**config.mk**
```make
export PLATFORM = asap7
export DESIGN_NAME = state_commit_unit
export DESIGN_NICKNAME = d
export VERILOG_FILES = /design/src/rtl/core_pkg.sv /design/src/rtl/gpr_file.sv /design/src/rtl/state_commit_unit.sv
export SDC_FILE = /design/constraint.sdc
export NUM_CORES = 1
export LEC_CHECK = 0
export BUFFER_PORTS_ARGS = -buffer_cell BUFx2_ASAP7_75t_R
export CAP_MARGIN = 25
export CORE_ASPECT_RATIO = 1.2
export CORE_MARGIN = 1
export CORE_UTILIZATION = 44
export CORNER = BC
export DETAILED_ROUTE_END_ITERATION = 10
export PLACE_DENSITY = 0.7
export SLEW_MARGIN = 40
export SYNTH_ARGS = -nofsm -noshare
export SYNTH_HDL_FRONTEND = slang
export SYNTH_SLANG_ARGS = --single-unit
```
**constraint.sdc**
```tcl
# times in ps, capacitances in fF
create_clock -name i_clk -period 400 [get_ports i_clk]
set_input_delay 80 -clock i_clk [delete_from_list [all_inputs] [get_ports i_clk]]
set_output_delay 80 -clock i_clk [all_outputs]
set_load 0.5 [all_outputs]
```
**src/rtl/core_pkg.sv**
```systemverilog
// Shared definitions for the 16-bit core: data width, memory-op encoding,
// commit-stage state encoding and architectural reset values.
package core_pkg;

  localparam int unsigned DATA_WIDTH = 16;

  localparam logic [DATA_WIDTH-1:0] RESET_PC = 16'h0000;
  localparam logic [DATA_WIDTH-1:0] RESET_SP = 16'hFFFE;

  typedef enum logic [1:0] {
    MEM_NONE  = 2'b00,
    MEM_LOAD  = 2'b01,
    MEM_STORE = 2'b10
  } mem_op_e;

  typedef enum logic [1:0] {
    StReady     = 2'b00,
    StMemWait   = 2'b01,
    StWriteback = 2'b10
  } state_e;

endpackage

```
**src/rtl/gpr_file.sv**
```systemverilog
// Eight general registers with three combinational read ports and one write port;
// r0 is hardwired to zero.
module gpr_file #(
  parameter int unsigned DATA_WIDTH = 16
) (
  input  logic                  i_clk,
  input  logic                  i_reset_n,
  input  logic [2:0]            i_rs0_addr,
  input  logic [2:0]            i_rs1_addr,
  input  logic [2:0]            i_rs2_addr,
  output logic [DATA_WIDTH-1:0] o_rs0_data,
  output logic [DATA_WIDTH-1:0] o_rs1_data,
  output logic [DATA_WIDTH-1:0] o_rs2_data,
  input  logic                  i_we,
  input  logic [2:0]            i_wr_addr,
  input  logic [DATA_WIDTH-1:0] i_wr_data
);

  logic [DATA_WIDTH-1:0] r_regs [8];

  always_ff @(posedge i_clk or negedge i_reset_n) begin
    if (!i_reset_n) begin
      for (int i = 0; i < 8; i++) begin
        r_regs[i] <= '0;
      end
    end else if (i_we && (i_wr_addr != 3'd0)) begin
      r_regs[i_wr_addr] <= i_wr_data;
    end
  end

  // Reads see pre-edge contents, so a same-cycle write is not forwarded.
  assign o_rs0_data = (i_rs0_addr == 3'd0) ? '0 : r_regs[i_rs0_addr];
  assign o_rs1_data = (i_rs1_addr == 3'd0) ? '0 : r_regs[i_rs1_addr];
  assign o_rs2_data = (i_rs2_addr == 3'd0) ? '0 : r_regs[i_rs2_addr];

endmodule

```
**src/rtl/state_commit_unit.sv**
```systemverilog
// Architectural state (PC/SP/RA/GPRs) plus data-memory handshake sequencing;
// commits datapath next-state values once per accepted instruction.
module state_commit_unit #(
  parameter int unsigned                 DATA_WIDTH = core_pkg::DATA_WIDTH,
  parameter logic [DATA_WIDTH-1:0]       RESET_PC   = core_pkg::RESET_PC,
  parameter logic [DATA_WIDTH-1:0]       RESET_SP   = core_pkg::RESET_SP
) (
  input  logic                  i_clk,
  input  logic                  i_reset_n,
  input  logic                  i_inst_valid,
  output logic                  o_inst_ready,
  input  logic [1:0]            i_mem_op,
  input  logic [2:0]            i_rd_addr,
  input  logic [2:0]            i_rs0_addr,
  input  logic [2:0]            i_rs1_addr,
  input  logic [2:0]            i_rs2_addr,
  input  logic                  i_reg_we,
  input  logic                  i_sp_we,
  input  logic                  i_ra_we,
  output logic [DATA_WIDTH-1:0] o_rs0_data,
  output logic [DATA_WIDTH-1:0] o_rs1_data,
  output logic [DATA_WIDTH-1:0] o_rs2_data,
  output logic [DATA_WIDTH-1:0] o_pc,
  output logic [DATA_WIDTH-1:0] o_sp,
  output logic [DATA_WIDTH-1:0] o_ra,
  input  logic [DATA_WIDTH-1:0] i_result,
  input  logic [DATA_WIDTH-1:0] i_pc_next,
  input  logic [DATA_WIDTH-1:0] i_sp_next,
  input  logic [DATA_WIDTH-1:0] i_ra_next,
  input  logic [DATA_WIDTH-1:0] i_mem_addr_in,
  input  logic [DATA_WIDTH-1:0] i_mem_wdata_in,
  output logic [DATA_WIDTH-1:0] o_memory_in,
  output logic                  o_mem_req,
  output logic                  o_mem_we,
  output logic [DATA_WIDTH-1:0] o_mem_addr,
  output logic [DATA_WIDTH-1:0] o_mem_wdata,
  input  logic                  i_mem_ack,
  input  logic [DATA_WIDTH-1:0] i_mem_rdata,
  output logic [DATA_WIDTH-1:0] o_instret
);

  import core_pkg::*;

  state_e                r_state;
  state_e                w_state_next;
  logic                  w_accept_mem;
  logic                  w_capture;
  logic                  w_commit;
  logic                  w_is_mem;

  logic [DATA_WIDTH-1:0] r_pc;
  logic [DATA_WIDTH-1:0] r_sp;
  logic [DATA_WIDTH-1:0] r_ra;
  logic [DATA_WIDTH-1:0] r_instret;
  logic [DATA_WIDTH-1:0] r_load_buf;
  logic                  r_mem_req;
  logic                  r_mem_we;
  logic [DATA_WIDTH-1:0] r_mem_addr;
  logic [DATA_WIDTH-1:0] r_mem_wdata;

  // mem_op 11 is undefined and falls through as a non-memory instruction.
  assign w_is_mem = (i_mem_op == MEM_LOAD) || (i_mem_op == MEM_STORE);

  always_comb begin
    w_state_next = r_state;
    o_inst_ready = 1'b0;
    w_accept_mem = 1'b0;
    w_capture    = 1'b0;
    unique case (r_state)
      StReady: begin
        if (i_inst_valid) begin
          if (w_is_mem) begin
            w_accept_mem = 1'b1;
            w_state_next = StMemWait;
          end else begin
            o_inst_ready = 1'b1;
          end
        end
      end
      StMemWait: begin
        if (i_mem_ack) begin
          w_capture    = 1'b1;
          w_state_next = StWriteback;
        end
      end
      StWriteback: begin
        o_inst_ready = 1'b1;
        w_state_next = StReady;
      end
      default: w_state_next = StReady;
    endcase
  end

  assign w_commit = o_inst_ready && i_inst_valid;

  always_ff @(posedge i_clk or negedge i_reset_n) begin
    if (!i_reset_n) begin
      r_state     <= StReady;
      r_mem_req   <= 1'b0;
      r_mem_we    <= 1'b0;
      r_mem_addr  <= '0;
      r_mem_wdata <= '0;
      r_load_buf  <= '0;
    end else begin
      r_state   <= w_state_next;
      r_mem_req <= (w_state_next == StMemWait);
      if (w_accept_mem) begin
        r_mem_we    <= (i_mem_op == MEM_STORE);
        r_mem_addr  <= i_mem_addr_in;
        r_mem_wdata <= i_mem_wdata_in;
      end
      if (w_capture) begin
        r_load_buf <= i_mem_rdata;
      end
    end
  end

  always_ff @(posedge i_clk or negedge i_reset_n) begin
    if (!i_reset_n) begin
      r_pc      <= RESET_PC;
      r_sp      <= RESET_SP;
      r_ra      <= '0;
      r_instret <= '0;
    end else if (w_commit) begin
      r_pc      <= i_pc_next;
      r_instret <= r_instret + 1'b1;
      if (i_sp_we) r_sp <= i_sp_next;
      if (i_ra_we) r_ra <= i_ra_next;
    end
  end

  gpr_file #(
    .DATA_WIDTH (DATA_WIDTH)
  ) u_gpr_file (
    .i_clk      (i_clk),
    .i_reset_n  (i_reset_n),
    .i_rs0_addr (i_rs0_addr),
    .i_rs1_addr (i_rs1_addr),
    .i_rs2_addr (i_rs2_addr),
    .o_rs0_data (o_rs0_data),
    .o_rs1_data (o_rs1_data),
    .o_rs2_data (o_rs2_data),
    .i_we       (w_commit && i_reg_we),
    .i_wr_addr  (i_rd_addr),
    .i_wr_data  (i_result)
  );

  assign o_pc        = r_pc;
  assign o_sp        = r_sp;
  assign o_ra        = r_ra;
  assign o_instret   = r_instret;
  assign o_mem_req   = r_mem_req;
  assign o_mem_we    = r_mem_we;
  assign o_mem_addr  = r_mem_addr;
  assign o_mem_wdata = r_mem_wdata;
  assign o_memory_in = (r_state == StWriteback) ? r_load_buf : '0;

endmodule

```
==> metrics.md, run 1 <==
| Metric | Value |
|---|---|
| Max-Cap Viols | `0` |
| Place WS | `70.6 ps` |
| Pin count of the biggest net entering global routing | `63` |
| Slowest-stage cell, CP | `DFFASRHQNx1` |
| Top cells by area, synth | `DFFASRHQNx1 44%, AO21x1 11%, OA21x2 5.9%` |
| Post-CTS Hold Buffers | `0` |
| Measured slew at the worst slew-check pin | `180 ps` |
| Hold slack final | `21.4 ps` |
| Avg Vias per Cell | `7.34` |
| Startpoint types | `flop` |
| Compound-cell area share of the yosys netlist | `0.266` |
| Slew headroom | `0.438` |
| Fraction of layout cells with a size suffix above 1 | `0.316` |
| ANT cells | `0` |
| Crit Path Max Fanout | `16` |
| DRC Markers | `0` |
| CTS clock-pin slew for the worst setup and hold paths | `21 ps` |
| Highest cell delay on the worst timing path | `72 ps` |
| Detailed-route wire length per cell | `2.50 um` |
| RSZ-0062 raised after global routing | `false` |
| Crit path kind | `flop to output port` |
| Nets | `2088` |
| Crit path capture type | `output port` |
| Post-Synthesis Cells | `1506` |
| Yosys cell types | `25` |
| Total track usage | `0.117` |
| Fin cells | `2133` |
| Cells after DPL | `2108` |
| Status | `complete, no violations` |
| GRT overflow | `0` |
| CTS tree | `built` |
| Vias in the first global route | `14.3k` |
| Latest clock arrival within the worst-skew pair | `66 ps` |
| Port Buf Inserts | `295` |
| Cell Chain, Critical Path | `INVx1, NAND2x1, NOR2x1, BUFx2` |
| Area of the core | `441 sq um` |
| Xor/xnor share of the synthesized area | `0.0123` |
| CTS buffer count | `14` |
| Cell taking the most area after synthesis | `DFFASRHQNx1` |
| Post-route ant nets | `0` |
| M3 Routed Length | `2530 um` |
| Initial DRT Pass Iterations | `4` |
| Top Family by Delay on Critical Path | `simple AND/OR/NAND/NOR gates` |
| Yosys warning total | `1` |
| Worst EP required | `320 ps` |
| Seq/Total Area, Yosys | `0.440` |
| Clock sink count | `227` |
| # IOs | `296` |
| Routability cong. | `0.587` |
| Post-layout min period | `357 ps` |
| Leak pwr | `0.112 uW` |
| Synth Cell Area | `196 sq um` |
| Via count | `15.7k` |
| Fmax | `2.80 GHz` |
| CP bufs+invs | `2` |
| Max Root-Sink Buffers | `3` |
| P&R area growth vs syn | `18.9%` |
| Routed length on M2 | `1830 um` |
| Detailed placer's ending HPWL | `3720 um` |
| CTS resizes | `0` |
| Power per cell area | `13600 nW/um^2` |
| CTS root buf | `BUFx8` |
| Simple-gate share of the synthesized area | `0.188` |
| Die width | `21.3 um` |
| Die area | `534 sq um` |
| Final setup TNS | `0 ps` |
| First-pass GRT wire length | `8000 um` |
| Starting Density | `0.444` |
| Final setup fails | `0` |
| Final Power | `3170 uW` |
| Largest family of logic cells by synthesized area | `compound AO/OA/AOI/OAI gates` |
| Slew Limit Fails | `0` |
| Top cell type's share of synthesized area | `0.440` |
| Worst Path Arrival | `277 ps` |
| Post-synthesis adder-cell area fraction | `0` |
| First DRT Iteration DRCs | `371` |
| Post-CTS Setup Inserts | `0` |
| Final Hold Vio Count | `0` |
| Worst Hold Class | `input port to async pin` |
| DRT Wirelength | `5340 um` |
| Flop-to-flop setup slack | `136 ps` |
| Row count | `85` |
| Chip height | `25.1 um` |
| Worst vdd ir | `0.00471 V` |
| DR WL M4 | `828 um` |
| Worst Slack Setup Final | `43.4 ps` |
| Period utilization | `0.892` |
| Mean Syn Cell Area | `0.130 sq um` |
| H-tree depth | `1` |
| Yosys reg bits | `227` |
| Worst Skew | `8.43 ps` |
[metal layers]
metal | GRT usage | up-vias | part of all wire
M1 | - | 5660 | -
M2 | 0.263 | 8635 | 0.34
M3 | 0.234 | 1233 | 0.47
M4 | 0.0540 | 130 | 0.16
M5 | 0.0242 | 0 | 0.028
M6 | 0 | 0 | 0
M7 | 0 | - | 0
[where the power goes]
group          switching, uW  internal [uW]
combinational            526            646
clock                    330            338
sequential               221           1110
[placed cells by master (no fill, tap or decap), drive strengths merged, types with 2 or more instances in the layout]
cell type	n
DFFASRHQN	227
AND3	103
AND2	83
AO211	3
OA21	114
BUF	342
OAI21	51
CKINVDC	2
OR2	4
OR3	29
AO221	45
NAND2	108
XNOR2	14
OR4	5
NOR2	81
TIEHI	227
INV	226
OR5	3
AO21	240
OA211	51
[sequential cells by signal, indices dropped and copies added, names as in the netlist, 16 cells and up]
signal,cells
o_mem_wdata,16
o_mem_addr,16
r_load_buf,16
u_gpr_file.r_regs,112
o_ra,16
o_sp,16
o_pc,16
o_instret,16
[cells in the mapped netlist]
master / n
AND2x2: 83
AND3x1: 103
AND4x1: 1
AO211x2: 3
AO21x1: 240
AO221x1: 45
AOI211x1: 1
AOI21x1: 1
BUFx2: 117
BUFx3: 2
DFFASRHQNx1: 227
INVx1: 220
NAND2x1: 108
NAND3x1: 1
NOR2x1: 81
OA211x2: 51
OA21x2: 114
OAI21x1: 51
OR2x2: 4
OR3x1: 29
OR4x1: 5
OR5x1: 3
TIEHIx1: 1
XNOR2x2: 14
XOR2x2: 1
[logic make-up after synthesis]
family	Yosys count
other	1
XOR/XNOR	15
flip-flops	227
AO/OA/AOI/OAI	506
buffers and inverters	339
AND/OR/NAND/NOR	418
[path summary, 6_finish.rpt]
kind,startpoint,end,depth (start not counted)
setup / recovery,r_state[1],o_memory_in[12],4
hold / removal,i_reset_n,o_sp[0],1
setup reg to reg,r_state[0],u_gpr_file.r_regs[55],4
hold reg to reg,o_instret[0],o_instret[1],2
max in group asynchronous,i_reset_n,u_gpr_file.r_regs[69],3
min in group i_clk,i_mem_rdata[0],r_load_buf[0],2
[final cells by class]
class | instances | area, sq um
tap | 170 | 4.96
inverter | 220 | 9.62
clock buffer | 16 | 4.61
timing repair buffer | 326 | 25.2
sequential | 227 | 86.1
clock inverter | 8 | 1.12
tie | 227 | 9.93
multi-input combinational | 939 | 91.3
fill | 2369 | 208
[stage by stage]
step | area, sq um | util
floorplan | 206 | -
global placement | 226 | 0.513
detailed placement | 227 | 0.514
CTS | 232 | 0.527
global route | 233 | 0.528
finish | 233 | 0.528
Power figures use the tool's default switching activity.
==> run 2: changes to the inputs <==
- CORE_MARGIN: 1 -> 3
==> run 2 against run 1 <==
Effect of this change:
- worst hold slack worse by 9.0 ps
- count of clock-buffer cells in the layout grew 3
- register-to-register slack lost 4 ps
- power up 0.97%
- highest routed layer unchanged
- design area up 0.10%
- non-clock buffer count increased by 5
- via count rose by 1.3%
- clock skew is 2.0 ps lower
- sequential power barely moved
- fmax up 1.7%
- largest cell class unchanged
- critical path depth unchanged
- utilization rose by 0.68 points
==> metrics.md, run 2 (same netlist as run 1, synthesis figures left out) <==
| Metric | Value |
|---|---|
| Worst Slack Setup Final | `49.4 ps (was 43.4 ps)` |
| Pin count of the biggest net entering global routing | `74 (was 63)` |
| Die width | `25.3 um (was 21.3 um)` |
| CTS resizes | `0 (unchanged)` |
| Final setup TNS | `0 ps (unchanged)` |
| CTS clock-pin slew for the worst setup and hold paths | `15 ps (was 21 ps)` |
| Worst vdd ir | `0.00423 V (was 0.00471 V)` |
| Die area | `735 sq um (was 534 sq um)` |
| Area of the core | `436 sq um (was 441 sq um)` |
| Post-CTS Setup Inserts | `0 (unchanged)` |
| Fraction of layout cells with a size suffix above 1 | `0.318 (was 0.316)` |
| Worst Hold Class | `input port to async pin (unchanged)` |
| Most common cell after layout, fill and taps aside | `BUFx2 (unchanged)` |
| Port Buf Inserts | `295 (unchanged)` |
| Via count | `15.9k (was 15.7k)` |
| DRC Markers | `0 (unchanged)` |
| Starting Density | `0.449 (was 0.444)` |
| Worst Path Arrival | `271 ps (was 277 ps)` |
| Avg Vias per Cell | `7.43 (was 7.34)` |
| Slew headroom | `0.496 (was 0.438)` |
| FF-to-FF End | `u_gpr_file.r_regs[51] (was u_gpr_file.r_regs[55])` |
| First DRT Iteration DRCs | `479 (was 371)` |
| Post-CTS Hold Buffers | `0 (unchanged)` |
| Post-route ant nets | `0 (unchanged)` |
| Total track usage | `0.0921 (was 0.117)` |
| Chip height | `29.1 um (was 25.1 um)` |
| GRT overflow | `0 (unchanged)` |
| H-tree depth | `1 (unchanged)` |
| Detailed placer's ending HPWL | `4310 um (was 3720 um)` |
| Vias in the first global route | `13.9k (was 14.3k)` |
| Fmax | `2.85 GHz (was 2.80 GHz)` |
| Max Root-Sink Buffers | `3 (unchanged)` |
| Max FFs per register | `112 (unchanged)` |
| Crit path capture type | `output port (unchanged)` |
| Routability cong. | `0.569 (was 0.587)` |
| Detailed-route wire length per cell | `2.77 um (was 2.50 um)` |
| First-pass GRT wire length | `8560 um (was 8000 um)` |
| Flop-to-flop setup slack | `133 ps (was 136 ps)` |
| R2r worst-path depth | `6 (was 4)` |
| Crit path kind | `flop to output port (unchanged)` |
| Startpoint types | `flop (unchanged)` |
| CTS tree | `built (unchanged)` |
| Register with the highest flop count | `u_gpr_file.r_regs (unchanged)` |
| Final setup fails | `0 (unchanged)` |
| Nets | `2093 (was 2088)` |
| Final Hold Vio Count | `0 (unchanged)` |
| Max-Cap Viols | `0 (unchanged)` |
| # IOs | `296 (unchanged)` |
| Initial DRT Pass Iterations | `4 (unchanged)` |
| Measured slew at the worst slew-check pin | `161 ps (was 180 ps)` |
| P&R area growth vs syn | `19.1% (was 18.9%)` |
| R2r startpoint | `r_state[0] (unchanged)` |
| Place WS | `70.4 ps (was 70.6 ps)` |
| CTS buffer count | `14 (unchanged)` |
| Most frequent cells in the layout | `295 x BUFx2, 240 x AO21x1, 227 x DFFASRHQNx1, 227 x TIEHIx1, 220 x INVx1 (was 294 x BUFx2, 240 x AO21x1, 227 x DFFASRHQNx1, 227 x TIEHIx1, 220 x INVx1)` |
| Worst Skew | `6.45 ps (was 8.43 ps)` |
| Power per cell area | `13700 nW/um^2 (was 13600 nW/um^2)` |
| ANT cells | `0 (unchanged)` |
| Leak pwr | `0.113 uW (was 0.112 uW)` |
| Status | `complete, no violations (unchanged)` |
| Latest clock arrival within the worst-skew pair | `64 ps (was 66 ps)` |
| DRT Wirelength | `5920 um (was 5340 um)` |
| Clock sink count | `227 (unchanged)` |
| Period utilization | `0.877 (was 0.892)` |
| Crit Path Max Fanout | `16 (unchanged)` |
| Row count | `84 (was 85)` |
| Fillcell total | `2349 (was 2369)` |
| CTS root buf | `BUFx8 (unchanged)` |
| Slew Limit Fails | `0 (unchanged)` |
| Post-layout min period | `351 ps (was 357 ps)` |
| RSZ-0062 raised after global routing | `false (unchanged)` |
| Worst EP required | `320 ps (about the same)` |
==> run 2: changes by cell type in the layout (fill, tap and decap cells not counted), sizes merged <==
cell     change
BUF          +8
CKINVDC      -2
INV          -1
==> run 2: area by class of cell <==
| type | instances | area, sq um | share of cell area |
|---|---|---|---|
| Multi-Input combinational cell | 939 | 91.3 | 0.392 |
| Tie cell | 227 | 9.93 | 0.0426 |
| Clock inverter | 5 | 0.554 | 0.00238 |
| Tap cell | 168 | 4.90 | 0.0210 |
| Inverter | 220 | 9.62 | 0.0413 |
| Sequential cell | 227 | 86.1 | 0.369 |
| Clock buffer | 19 | 5.03 | 0.0216 |
| Timing Repair Buffer | 331 | 25.6 | 0.110 |
==> run 2: where the power goes <==
part / leakage, uW / switching (uW) / internal (uW) / total [uW]
Clock: 0.00540 / 323 / 360 / 683
Sequential: 0.0258 / 223 / 1110 / 1330
Combinational: 0.0815 / 538 / 647 / 1180
Total: 0.113 / 1080 / 2120 / 3200
==> run 2: worst max-delay path by stage <==
stage | depth (start not counted) | endpoint | slack (ps) | from
3_3_place_gp | 6 | o_rs2_data[3] | 73 | i_rs2_addr[0]
6_report | 4 | o_memory_in[7] | 49 | r_state[1]
3_5_place_dp | 6 | o_rs2_data[15] | 70 | i_rs2_addr[0]
4_1_cts | 4 | o_memory_in[10] | 51 | r_state[1]
5_1_grt | 4 | o_memory_in[10] | 40 | r_state[1]
2_1_floorplan | 6 | o_rs0_data[11] | 119 | i_rs0_addr[0]
==> run 2: worst max-delay path, cell delays in order, from the launching register on <==
cell and delay, ps:
DFFASRHQNx1 70, INVx1 25, NAND2x1 68, NOR2x1 19
BUFx2 18
==> run 2: metrics by stage <==
step	utilization	std cells	hold slack, ps	total power (uW)	instance area (sq um)
after floorplan	-	1732	46.7	2170	206
after global placement	0.520	2110	47.8	2520	227
after detailed placement	0.520	2110	47.8	2530	227
after CTS	0.533	2134	25.5	3210	232
after global routing	0.534	2136	9.88	3310	233
final	0.534	2136	12.4	3200	233
==> run 2: metal layers <==
| layer | vias to the layer above | routed length, um | track usage |
|---|---|---|---|
| M7 | - | 0 | 0 |
| M6 | 0 | 0 | 0 |
| M5 | 0 | 350 | 0.0340 |
| M4 | 186 | 1180 | 0.0687 |
| M3 | 1348 | 2540 | 0.164 |
| M2 | 8659 | 1850 | 0.190 |
| M1 | 5670 | - | - |
==> run 3: changes to the inputs <==
--- a/config.mk
+++ b/config.mk
@@ -8,5 +8,5 @@
 export BUFFER_PORTS_ARGS = -buffer_cell BUFx2_ASAP7_75t_R
 export CAP_MARGIN = 25
-export CORE_ASPECT_RATIO = 1.2
+export CORE_ASPECT_RATIO = 0.9
 export CORE_MARGIN = 3
 export CORE_UTILIZATION = 44
==> constraint.sdc (replaced) <==
# times in ps, capacitances in fF
create_clock -name i_clk -period 390 [get_ports i_clk]
set_input_delay 78 -clock i_clk [delete_from_list [all_inputs] [get_ports i_clk]]
set_output_delay 78 -clock i_clk [all_outputs]
set_load 1 [all_outputs]
==> run 3 against run 2 <==
Effect of this change:
- routed wire length is 0.24% lower
- count of clock-buffer cells in the layout is 1 higher
- critical path type unchanged
- first-iteration DRC count increased by 13%
- clock power grew 8.6%
- critical endpoint is now o_memory_in[6]
- sequential cell count unchanged
- non-clock buffer count down 5
==> metrics.md, run 3 (same netlist as run 1, synthesis figures left out) <==
| Metric | Value |
|---|---|
| Leak pwr | `0.112 uW (was 0.113 uW)` |
| FF-to-FF End | `u_gpr_file.r_regs[39] (was u_gpr_file.r_regs[51])` |
| Final setup fails | `0 (unchanged)` |
| Fmax | `2.83 GHz` |
| Final Hold Vio Count | `0 (unchanged)` |
| ANT cells | `0 (unchanged)` |
| Measured slew at the worst slew-check pin | `168 ps (was 161 ps)` |
| Row count | `73 (was 84)` |
| R2r startpoint | `r_state[0] (unchanged)` |
| Nets | `2089 (was 2093)` |
| Avg Vias per Cell | `7.47 (was 7.43)` |
| Post-CTS Setup Inserts | `0 (unchanged)` |
| GR Util M4 | `0.0545 (was 0.0687)` |
| Final setup TNS | `0 ps (unchanged)` |
| Startpoint types | `flop (unchanged)` |
| Cell Chain, Critical Path | `INVx1, NAND2x1, NOR2x1, BUFx2 (unchanged)` |
| Worst Hold Depth | `2` |
| Total track usage | `0.0928 (was 0.0921)` |
| Chip height | `26.0 um (was 29.1 um)` |
| Latest clock arrival within the worst-skew pair | `65 ps (was 64 ps)` |
| Clock sink count | `227 (unchanged)` |
| First DRT Iteration DRCs | `543 (was 479)` |
| CTS root buf | `BUFx8 (unchanged)` |
| M3 Routed Length | `2590 um (was 2540 um)` |
| Crit path capture type | `output port (unchanged)` |
| Post-layout min period | `354 ps` |
| RSZ-0062 raised after global routing | `false (unchanged)` |
| Worst Skew | `5.83 ps (was 6.45 ps)` |
| P&R area growth vs syn | `18.6% (was 19.1%)` |
| Highest cell delay on the worst timing path | `70 ps (about the same)` |
| Fraction of layout cells with a size suffix above 1 | `0.317 (was 0.318)` |
| Max FFs per register | `112 (unchanged)` |
| Worst Slack Setup Final | `36.2 ps (was 49.4 ps)` |
| Max-Cap Viols | `0 (unchanged)` |
| DRT Wirelength | `5900 um (was 5920 um)` |
| Slew headroom | `0.476 (was 0.496)` |
| Crit path kind | `flop to output port (unchanged)` |
| Worst vdd ir | `0.00446 V (was 0.00423 V)` |
| Detailed placer's ending HPWL | `4240 um (was 4310 um)` |
| Place WS | `64.6 ps (was 70.4 ps)` |
| Status | `complete, no violations (unchanged)` |
| Port Buf Inserts | `295 (unchanged)` |
| H-tree depth | `1 (unchanged)` |
| Routed length on M2 | `1920 um (was 1850 um)` |
| Period utilization | `0.907` |
| Worst hold start | `i_mem_rdata[1]` |
| CP bufs+invs | `2 (unchanged)` |
| Most common cell after layout, fill and taps aside | `BUFx2 (unchanged)` |
| Initial DRT Pass Iterations | `4 (unchanged)` |
| Hold path endpoint | `r_load_buf[1]` |
| Top Family by Delay on Critical Path | `simple AND/OR/NAND/NOR gates (unchanged)` |
| CTS buffer count | `15 (was 14)` |
| Post-route ant nets | `0 (unchanged)` |
| DR WL M4 | `1020 um (was 1180 um)` |
| Via count | `15.8k (was 15.9k)` |
| R2r worst-path depth | `4 (was 6)` |
| Power per cell area | `14400 nW/um^2 (was 13700 nW/um^2)` |
| Post-CTS Hold Buffers | `0 (unchanged)` |
| CTS tree | `built (unchanged)` |
| Most frequent cells in the layout | `295 x BUFx2, 240 x AO21x1, 227 x DFFASRHQNx1, 227 x TIEHIx1, 220 x INVx1 (unchanged)` |
| Hold slack final | `23.3 ps (was 12.4 ps)` |
| Die width | `28.2 um (was 25.3 um)` |
| Worst Hold Class | `input port to flop (was input port to async pin)` |
| Cells after DPL | `2085 (was 2110)` |
| Fillcell total | `2425 (was 2349)` |
| Routability cong. | `0.584 (was 0.569)` |
| # IOs | `296 (unchanged)` |
| GRT overflow | `0 (unchanged)` |
| Max Root-Sink Buffers | `3 (unchanged)` |
| Starting Density | `0.447 (was 0.449)` |
| CTS resizes | `0 (unchanged)` |
| Flop-to-flop setup slack | `138 ps (was 133 ps)` |
| GRT M3 Usage | `0.172 (was 0.164)` |
| Vias in the first global route | `13.7k (was 13.9k)` |
| Worst Path Arrival | `276 ps (was 271 ps)` |
| Fin cells | `2111 (was 2136)` |
| Pin count of the biggest net entering global routing | `71 (was 74)` |
| Die area | `734 sq um (was 735 sq um)` |
| CTS clock-pin slew for the worst setup and hold paths | `16 ps (was 15 ps)` |
| Gr busiest metal | `M2 (unchanged)` |
| Area of the core | `437 sq um (was 436 sq um)` |
| Slew Limit Fails | `0 (unchanged)` |
| Worst EP required | `312 ps (was 320 ps)` |
| Slowest-stage cell, CP | `DFFASRHQNx1 (unchanged)` |
| Detailed-route wire length per cell | `2.80 um (was 2.77 um)` |
| Crit Path Max Fanout | `16 (unchanged)` |
| First-pass GRT wire length | `8510 um (was 8560 um)` |
| Final core utilization | `0.531 (was 0.534)` |
| Routing usage on M2 | `0.198 (was 0.190)` |
| DRC Markers | `0 (unchanged)` |
| Register with the highest flop count | `u_gpr_file.r_regs (unchanged)` |
-- run 3: changes by cell type in the layout (fill, tap and decap cells not counted) --
cell          before  now
BUFx3             26   22
INVx4              3    0
BUFx16f           14   12
INVx5              0    2
BUFx12             1    2
BUFx4f             1    0
BUFx5              0    1
BUFx6f             8    9
CKINVDCx5p33       0    1
INVx8              0    1
-- run 3: stage by stage --
step	instance area (sq um)	total power [uW]
6_report	232	3340
3_3_place_gp	226	2600
2_1_floorplan	206	2260
3_5_place_dp	226	2620
5_1_grt	232	3450
4_1_cts	232	3350
-- run 3: area by class of cell --
type	count	area [sq um]	share of cell area
clock buffer	20	5.26	0.0227
timing repair buffer	326	24.8	0.107
multi-input combinational	939	91.3	0.393
tie	227	9.93	0.0428
inverter	220	9.62	0.0414
tap	146	4.26	0.0183
clock inverter	6	0.962	0.00414
sequential	227	86.1	0.371
-- run 3: power by group --
part / internal [uW] / total [uW] / switching [uW]
clock network: 392 / 742 / 350
logic: 663 / 1230 / 568
registers: 1140 / 1360 / 228
total: 2190 / 3340 / 1150
-- run 3: worst max path at each step --
stage / slack, ps / end / depth (start not counted) / start
after floorplan: 113 / o_rs0_data[11] / 6 / i_rs0_addr[0]
final: 36 / o_memory_in[6] / 4 / r_state[1]
after global routing: 24 / o_memory_in[6] / 4 / r_state[1]
after detailed placement: 65 / o_rs1_data[3] / 6 / i_rs1_addr[0]
after CTS: 39 / o_memory_in[6] / 4 / r_state[1]
after global placement: 64 / o_rs1_data[3] / 6 / i_rs1_addr[0]
-- run 3: routing by layer --
metal	share of wire	vias up
M7	0	-
M6	0.0015	0
M5	0.062	6
M4	0.17	207
M3	0.44	1302
M2	0.32	8582
M1	-	5663
